## config.mk

```make
export PLATFORM = ihp-sg13g2
export DESIGN_NAME = interrupt_controller
export DESIGN_NICKNAME = d
export VERILOG_FILES = /design/src/rtl/interrupt_controller.sv
export SDC_FILE = /design/constraint.sdc
export NUM_CORES = 1
export LEC_CHECK = 0
export BUFFER_PORTS_ARGS = -buffer_cell sg13g2_buf_2
export CORE_MARGIN = 20
export CORE_UTILIZATION = 40
export DETAILED_ROUTE_END_ITERATION = 10
export PLACE_DENSITY = 0.84
export SLEW_MARGIN = 20
export SYNTH_ARGS = -nofsm -noshare
export SYNTH_HDL_FRONTEND = slang
export SYNTH_SLANG_ARGS = --single-unit
export TNS_END_PERCENT = 20
```

## constraint.sdc

```tcl
create_clock -name clk -period 0.8 [get_ports clk]
set_clock_uncertainty 0.05 [all_clocks]
set_input_delay 0.16 -clock clk [delete_from_list [all_inputs] [get_ports clk]]
set_output_delay 0.16 -clock clk [all_outputs]
set_load 0.01 [all_outputs]
```

## src/rtl/interrupt_controller.sv

```systemverilog
// -----------------------------------------------------------------------------
// interrupt_controller
//
// Collects NUM_EXT asynchronous external interrupt lines and an optional
// machine timer. It arbitrates among the enabled pending sources and raises
// a single trap request with an mcause value toward the CSR stage.
//
// Build option:
//   INTC_TIMER_EN  - when defined, the mtime/mtimecmp timer and its interrupt
//                    source are present. When undefined, mtime and mtimecmp
//                    read 0, writes to them are dropped, the timer never
//                    requests, and mask bit 0 reads 0.
//
// Ports:
//   clk       in   single clock, all state changes on posedge
//   rst       in   asynchronous active-low reset
//   ext_irq   in   [NUM_EXT] asynchronous external interrupt lines
//   wr_en     in   register write strobe
//   addr      in   [4] byte address: 0x0 mtime, 0x4 mtimecmp, 0x8 pending,
//                  0xC mask; any other address reads 0 and ignores writes
//   wdata     in   [32] write data
//   rdata     out  [32] combinational read data for addr
//   trap_ack  in   CSR stage accepted the trap
//   is_mret   in   handler return executed
//   trap      out  trap request (registered)
//   cause     out  [32] mcause of the current trap (registered)
//
// Register map:
//   0x8 pending : bits [NUM_EXT-1:0] = latched external edges, write 1 to clear
//   0xC mask    : bit 0 = timer enable, bits [NUM_EXT:1] = ext line enables
// -----------------------------------------------------------------------------
module interrupt_controller #(
   parameter int NUM_EXT = 4,
   parameter int TIMER_W = 32
) (
   input  logic               clk,
   input  logic               rst,
   input  logic [NUM_EXT-1:0] ext_irq,
   input  logic               wr_en,
   input  logic [3:0]         addr,
   input  logic [31:0]        wdata,
   output logic [31:0]        rdata,
   input  logic               trap_ack,
   input  logic               is_mret,
   output logic               trap,
   output logic [31:0]        cause
);

   localparam logic [3:0]  ADDR_MTIME    = 4'h0;
   localparam logic [3:0]  ADDR_MTIMECMP = 4'h4;
   localparam logic [3:0]  ADDR_PENDING  = 4'h8;
   localparam logic [3:0]  ADDR_MASK     = 4'hC;

   localparam logic [31:0] CAUSE_TIMER   = 32'h8000_0007;

   typedef enum logic [1:0] {
      S_IDLE    = 2'd0,
      S_REQ     = 2'd1,
      S_SERVICE = 2'd2
   } state_t;

   state_t             state_reg;
   logic               trap_reg;
   logic [31:0]        cause_reg;
   // One-hot of the external line being serviced (all zero for the timer);
   // used to auto-clear that pending bit when the trap is accepted.
   logic [NUM_EXT-1:0] svc_onehot_reg;

   // ------------------------------------------------------------------
   // Register write decode
   // ------------------------------------------------------------------
   logic wr_pending;
   logic wr_mask;

   assign wr_pending = wr_en && (addr == ADDR_PENDING);
   assign wr_mask    = wr_en && (addr == ADDR_MASK);

   // ------------------------------------------------------------------
   // External line synchronizers and rising-edge detection
   // ------------------------------------------------------------------
   logic [NUM_EXT-1:0] sync1_reg;
   logic [NUM_EXT-1:0] sync2_reg;
   logic [NUM_EXT-1:0] prev_reg;
   logic [2:0]         warm_reg;
   logic [NUM_EXT-1:0] rise;

   always_ff @(posedge clk or negedge rst) begin
      if (!rst) begin
         sync1_reg <= '0;
         sync2_reg <= '0;
         prev_reg  <= '0;
         warm_reg  <= '0;
      end else begin
         sync1_reg <= ext_irq;
         sync2_reg <= sync1_reg;
         prev_reg  <= sync2_reg;
         warm_reg  <= {warm_reg[1:0], 1'b1};
      end
   end

   // The edge flop only holds a real sample of the line three cycles after
   // reset release. Until then its reset value of 0 would make a line that
   // was already high look like a fresh rising edge, so edge detection is
   // held off until the warm-up shift register has filled.
   assign rise = sync2_reg & ~prev_reg & {NUM_EXT{warm_reg[2]}};

   // ------------------------------------------------------------------
   // Pending register (external sources only)
   // ------------------------------------------------------------------
   logic [NUM_EXT-1:0] pending_reg;
   logic [NUM_EXT-1:0] pending_next;
   logic [NUM_EXT-1:0] wclr;
   logic [NUM_EXT-1:0] ack_clr;

   assign wclr    = wr_pending ? wdata[NUM_EXT-1:0] : '0;
   assign ack_clr = ((state_reg == S_REQ) && trap_ack) ? svc_onehot_reg : '0;

   // A new edge on the same cycle as a clear (software or auto) wins, so an
   // interrupt arriving exactly as the old one is cleared is never lost.
   genvar gi;
   generate
      for (gi = 0; gi < NUM_EXT; gi++) begin : g_pend
         assign pending_next[gi] = rise[gi] | (pending_reg[gi] & ~(wclr[gi] | ack_clr[gi]));
      end
   endgenerate

   always_ff @(posedge clk or negedge rst) begin
      if (!rst) begin
         pending_reg <= '0;
      end else begin
         pending_reg <= pending_next;
      end
   end

   // ------------------------------------------------------------------
   // Mask register: bit 0 timer, bits [NUM_EXT:1] external lines
   // ------------------------------------------------------------------
   logic [NUM_EXT:0] mask_reg;
   logic             mask_timer_wbit;

`ifdef INTC_TIMER_EN
   assign mask_timer_wbit = wdata[0];
`else
   assign mask_timer_wbit = 1'b0;
`endif

   always_ff @(posedge clk or negedge rst) begin
      if (!rst) begin
         mask_reg <= '0;
      end else if (wr_mask) begin
         mask_reg <= {wdata[NUM_EXT:1], mask_timer_wbit};
      end
   end

   // ------------------------------------------------------------------
   // Machine timer
   // ------------------------------------------------------------------
   logic        timer_req;
   logic [31:0] mtime_rd;
   logic [31:0] mtimecmp_rd;

`ifdef INTC_TIMER_EN
   logic [TIMER_W-1:0] mtime_reg;
   logic [TIMER_W-1:0] mtimecmp_reg;
   logic               timer_pend_reg;
   logic               wr_mtime;
   logic               wr_mtimecmp;

   assign wr_mtime    = wr_en && (addr == ADDR_MTIME);
   assign wr_mtimecmp = wr_en && (addr == ADDR_MTIMECMP);

   // timer_pend is sticky: once mtime reaches mtimecmp it stays set even if
   // mtime later wraps below mtimecmp. Only rewriting mtimecmp drops it; the
   // comparison is then re-evaluated against the new value next cycle.
   always_ff @(posedge clk or negedge rst) begin
      if (!rst) begin
         mtime_reg      <= '0;
         mtimecmp_reg   <= '1;
         timer_pend_reg <= 1'b0;
      end else begin
         if (wr_mtime) begin
            mtime_reg <= TIMER_W'(wdata);
         end else begin
            mtime_reg <= mtime_reg + 1'b1;
         end
         if (wr_mtimecmp) begin
            mtimecmp_reg   <= TIMER_W'(wdata);
            timer_pend_reg <= 1'b0;
         end else begin
            timer_pend_reg <= timer_pend_reg | (mtime_reg >= mtimecmp_reg);
         end
      end
   end

   assign timer_req   = timer_pend_reg & mask_reg[0];
   assign mtime_rd    = 32'(mtime_reg);
   assign mtimecmp_rd = 32'(mtimecmp_reg);
`else
   logic [TIMER_W-1:0] unused_timer_w;

   assign unused_timer_w = '0;
   assign timer_req      = 1'b0;
   assign mtime_rd       = '0;
   assign mtimecmp_rd    = '0;
`endif

   // Not every wdata bit lands in a register for every configuration.
   logic unused_wdata;
   assign unused_wdata = ^wdata;

   // ------------------------------------------------------------------
   // Arbitration: timer first, then lowest-numbered external line
   // ------------------------------------------------------------------
   logic [NUM_EXT-1:0]        ext_req;
   logic [NUM_EXT-1:0]        ext_first;
   logic [NUM_EXT:0][7:0]     idx_chain;
   logic [3:0]                ext_idx;
   logic                      any_req;
   logic [31:0]               win_cause;
   logic [NUM_EXT-1:0]        win_onehot;

   assign ext_req = pending_reg & mask_reg[NUM_EXT:1];

   // Two's-complement trick isolates the lowest set bit.
   assign ext_first = ext_req & (~ext_req + NUM_EXT'(1));

   // Encode the one-hot winner into its line number.
   assign idx_chain[0] = 8'd0;
   generate
      for (gi = 0; gi < NUM_EXT; gi++) begin : g_enc
         assign idx_chain[gi+1] = idx_chain[gi] | (ext_first[gi] ? 8'(gi) : 8'd0);
      end
   endgenerate
   assign ext_idx = idx_chain[NUM_EXT][3:0];

   always_comb begin
      any_req    = timer_req | (|ext_req);
      win_cause  = {12'h800, ext_idx, 16'h000B};
      win_onehot = ext_first;
      if (timer_req) begin
         win_cause  = CAUSE_TIMER;
         win_onehot = '0;
      end
   end

   // ------------------------------------------------------------------
   // Trap FSM
   // ------------------------------------------------------------------
   // cause and the serviced source are frozen on IDLE->REQ; later mask or
   // pending changes cannot retract or alter an outstanding request.
   always_ff @(posedge clk or negedge rst) begin
      if (!rst) begin
         state_reg      <= S_IDLE;
         trap_reg       <= 1'b0;
         cause_reg      <= '0;
         svc_onehot_reg <= '0;
      end else begin
         case (state_reg)
            S_IDLE: begin
               if (any_req) begin
                  state_reg      <= S_REQ;
                  trap_reg       <= 1'b1;
                  cause_reg      <= win_cause;
                  svc_onehot_reg <= win_onehot;
               end
            end
            S_REQ: begin
               if (trap_ack) begin
                  state_reg <= S_SERVICE;
                  trap_reg  <= 1'b0;
               end
            end
            S_SERVICE: begin
               if (is_mret) begin
                  state_reg <= S_IDLE;
               end
            end
            default: begin
               state_reg <= S_IDLE;
               trap_reg  <= 1'b0;
            end
         endcase
      end
   end

   assign trap  = trap_reg;
   assign cause = cause_reg;

   // ------------------------------------------------------------------
   // Read mux
   // ------------------------------------------------------------------
   always_comb begin
      rdata = '0;
      case (addr)
         ADDR_MTIME:    rdata = mtime_rd;
         ADDR_MTIMECMP: rdata = mtimecmp_rd;
         ADDR_PENDING:  rdata = 32'(pending_reg);
         ADDR_MASK:     rdata = 32'(mask_reg);
         default:       rdata = '0;
      endcase
   end

endmodule

```

### Word-level counts from Yosys, hierarchy flattened

Index checks and enable logic that the tools add are counted.

* bits of input ports: 45
* output and inout port bits: 65
* flip-flop bits (word level): 38

* bitwise gates (word level): 25
* add/sub/neg operators: 1
* equality and inequality tests: 7
* reduce and logical (&&, ||, !) cells: 8
* multiplexer cells: 13

Operators with widths (count)
* 4-bit bitwise AND: 4
* 2-bit two-way mux: 5
* 5-bit case mux with 2 select lines: 1
* 4-bit == test, second input constant: 2
* 4-bit two-way mux: 2
* 4-bit NOT: 2
* 1-bit OR: 8
* 2-bit inequality test, second input constant: 3
* 2-bit case mux with 3 select lines: 1
* 3-bit AND reduction: 2
* 1-bit NOT: 5
* 4-bit by 1-bit adder with 4-bit output, second input constant: 1
* 1-bit bitwise AND: 4
* 4-bit OR reduction: 1
* 1-bit logical AND: 3
* 1-bit two-way mux: 3
* 1-bit case mux with 3 select lines: 1
* 2-bit by 1-bit == test with 1-bit output, second input constant: 1
* 2-bit == test, second input constant: 1
* 2-bit logical NOT: 1
* 1-bit by 2-bit OR with 2-bit output: 1
* 2-bit OR: 1
* 2-bit AND reduction: 1

### Logic depth before layout (Yosys ltp)

* depth after elaboration: 7
* mapped depth: 4
* depth with buffers taken out: 3

### Worst setup path before layout

Ideal clock, no wire load.

* kind: input port to flip-flop
* start point: in addr[0]
* end point: reg mask_reg[4]
* arrival: 0.695 ns
* stages: 3
* path slack: -0.067 ns
* setup time: 0.122 ns
* required time: 0.628 ns
* path through: nand3b_1 -> nor3_2 -> mux2_1

* word-level cells in the longest chain between the ends: 2

RTL lines
* start: declaration: line 40 `input logic [3:0] addr,`
* 4-bit == test: line 76 `assign wr_mask = wr_en && (addr == ADDR_MASK);`
* 1-bit logical AND: line 76
* end signal: assignment: line 151 `mask_reg <= {wdata[NUM_EXT:1], mask_timer_wbit};`
* end: declaration: line 138 `logic [NUM_EXT:0] mask_reg;`

Every way passes these cells.
A chain may end at the register's enable or synchronous reset.

### Final worst setup path

* start point: reg mask_reg[1]
* end point: out rdata[1]

* word-level cells in the longest chain between the ends: 1

RTL lines
* 5-bit case mux with 2 select lines: line 294 `case (addr)`
* end: declaration: line 42 `output logic [31:0] rdata,`

Every way passes these cells.

==> results.cfg <==
[status]
status = finished, violations left
failed_checks = negative setup slack

[finish]
layout_commonest_cell = tielo
final_util_pct = 54.2
area_growth_pct = 26.5
design_area_um2 = 3620
n_antenna_cell = 0
nNetsFinal = 293
drive_gt1_share_pct = 23.3
final_cell_mix = 53 x tielo, 35 x buf_2, 28 x dfrbpq_1, 21 x inv_1, 19 x buf_1
fillerInstances = 354
multi_input_area_um2 = 740
seqCellArea_um2 = 1630

[detailed_routing]
via_per_inst = 4.38
vias = 1107
wl_um = 5780
drcViolationCount = 0
ant_nets = 0
firstDrtPassIters = 4
drt_iter0_drc = 66
wire_per_inst_um = 22.8

[global_route]
grt_pass1_vias = 1181
grtUsageTotal_pct = 5.17
antenna_found_initial = 0
grt_max_degree = 9
grt.overflow.total = 0
grt_first_pass_wirelength_um = 8370

[worst_hold_path]
hold_path.class = input pin to flip-flop
hp-start = is_mret

[power_and_ir_drop]
p_leak_uw = 0.213
peakVddDrop_mv = 8.18
p_total_uw = 4760
p_per_area_nw_per_um2 = 1320

[job]
drv_cap = 0

[clock_network]
cts.sinks = 33
cts_buffer_depth = 2
htree_levels = 3
clk_latency_ps = 210
cts_tree = done
clk_root_buffer_cell = buf_4
clk_pin_slew_worst_paths_ps = 40
cts_buffers = 9

[critical_path]
cp_max_fo = 2
worst_path_max_delay_cell = dfrbpq_2
cp_cell_sequence = buf_2, and2_1, a21oi_1, nor2_1, buf_2
r2r_start = mask_reg[1]
crit_type = flip-flop to primary output
crit_path_start = mask_reg[1]
worstSetupEndpointType = primary output
cp.required_ps = 590
crit_buf_inv = 2
arrival_ps = 820
worstSetupStartpointType = flip-flop
slowest_delay_ps = 190
crit_family = flip-flops
path_common_cell = buf_2

[floorplan]
core-area_um2 = 6670
io_pins = 110
nWellTaps = 0
dieHeight_um = 125
dieArea_um2 = 15500
rows = 21
die_w_um = 125
initial_utilization_pct = 42.9

[timing]
finalSetupViolations = 12
fmax_mhz = 967
hold_viol = 0
max_slew_margin_pct = 91.2
tightest_slew_ps = 221
layout_setup_ws_ps = -234
holdWs_ps = 48.1
rsz0062_at_grt = true
drv_fanout = 0
period_share_pct = 129
drv_slew = 0
fin_crit_ps = 1030

[yosys]
syn_area_per_cell_um2 = 15.8
synth_top_area_cell = dfrbpq_1
synth_ff_type = dfrbpq_1
synth_comb_area_leader = buffers and inverters
synthDistinctLibCells = 23
synthCells = 181
yosysSeqAreaShare_pct = 56.5
synthSimpleGateAreaFrac_pct = 12.9
synth_area_leaders = dfrbpq_1 57%, buf_1 14%, o21ai_1 5.4%, inv_1 2.9%, nand3b_1 2.7%
synth_xor_area_share_pct = 0
yosysWarnings = 1
synth_area_um2 = 2860
synth_compound_area_share_pct = 9.89
synth_top_area_share_pct = 56.5
yosys-mux-area-fraction_pct = 2.54
ys_ff_latch = 33

[placed_design]
numPortBuffers = 29
place.gp.congestion = 0.561
dp_hpwl_um = 4560
dpl-instance-area_um2 = 3300
dpl_worst_slack_ps = -146
layer usage:
layer   share of wire (%)  GRT usage (%)  routed length (um)  vias to the layer above
Metal1                  -              -                   -                      648
Metal2                 61           14.1                3540                      442
Metal3                 37           7.40                2140                       17
Metal4                1.6              0                  93                        0
Metal5                  0              0                   0                        -
Yosys cell counts (all sizes together) (3+ instances only):
library cell and instances:
mux2 4, dfrbpq 33, nor2 6, nor3 3, inv 15, nor4 4, a21oi 8, a22oi 4
and2 6, buf 58, o21ai 17, nand3b 6, nand2 7
per-stage QoR:
stage / TNS [ps] / instances
2_1_floorplan: -267 / 233
3_5_place_dp: -1360 / 227
6_report: -1040 / 253
3_3_place_gp: -1020 / 227
5_1_grt: -1930 / 253
4_1_cts: -1050 / 250
worst paths after layout:
kind,endpoint,slack (ps),cells past startpoint
hold reg to reg,sync2_reg[2],140,0
min in group asynchronous,sync1_reg[3],80,1
setup / recovery,rdata[1],-230,5
hold / removal,state_reg[1],50,2
setup reg to reg,cause[3],-80,4
max in group asynchronous,prev_reg[0],390,2
layout make-up:
cell class	count	share of cell area [%]
clock buffer	9	3.61
clock inverter	7	1.05
inverter	15	2.31
multi-input combinational	73	20.5
sequential	33	45.0
tie	54	10.8
timing repair buffer	62	16.8
worst register-to-register path, stage by stage, from the launching register on:
cell	delay, ps
dfrbpq_2	190
buf_1	80
a22oi_1	180
and2_2	180
o21ai_1	70
report_power, final:
group | switching, uW | total [uW] | internal (uW)
sequential | 119 | 2830 | 2710
clock | 380 | 817 | 437
combinational | 626 | 1120 | 489
total | 1130 | 4760 | 3640
cell families after synthesis:
logic type / Yosys count
other: 2
DFF: 33
AOI/OAI and AO/OA: 30
muxes: 4
and+or+nand+nor: 39
buffers and inverters: 73
what timing repair did:
item                                    CTS  global route
hold endpoints to repair                  4             0
endpoints found under the setup margin    9            17
hold buffers                              4             0
resized for setup                         7             8
setup buffers                             3             3
cloned                                    0             0
pin swaps                                 2             1
Note: power is estimated with default switching activity, not from simulation.
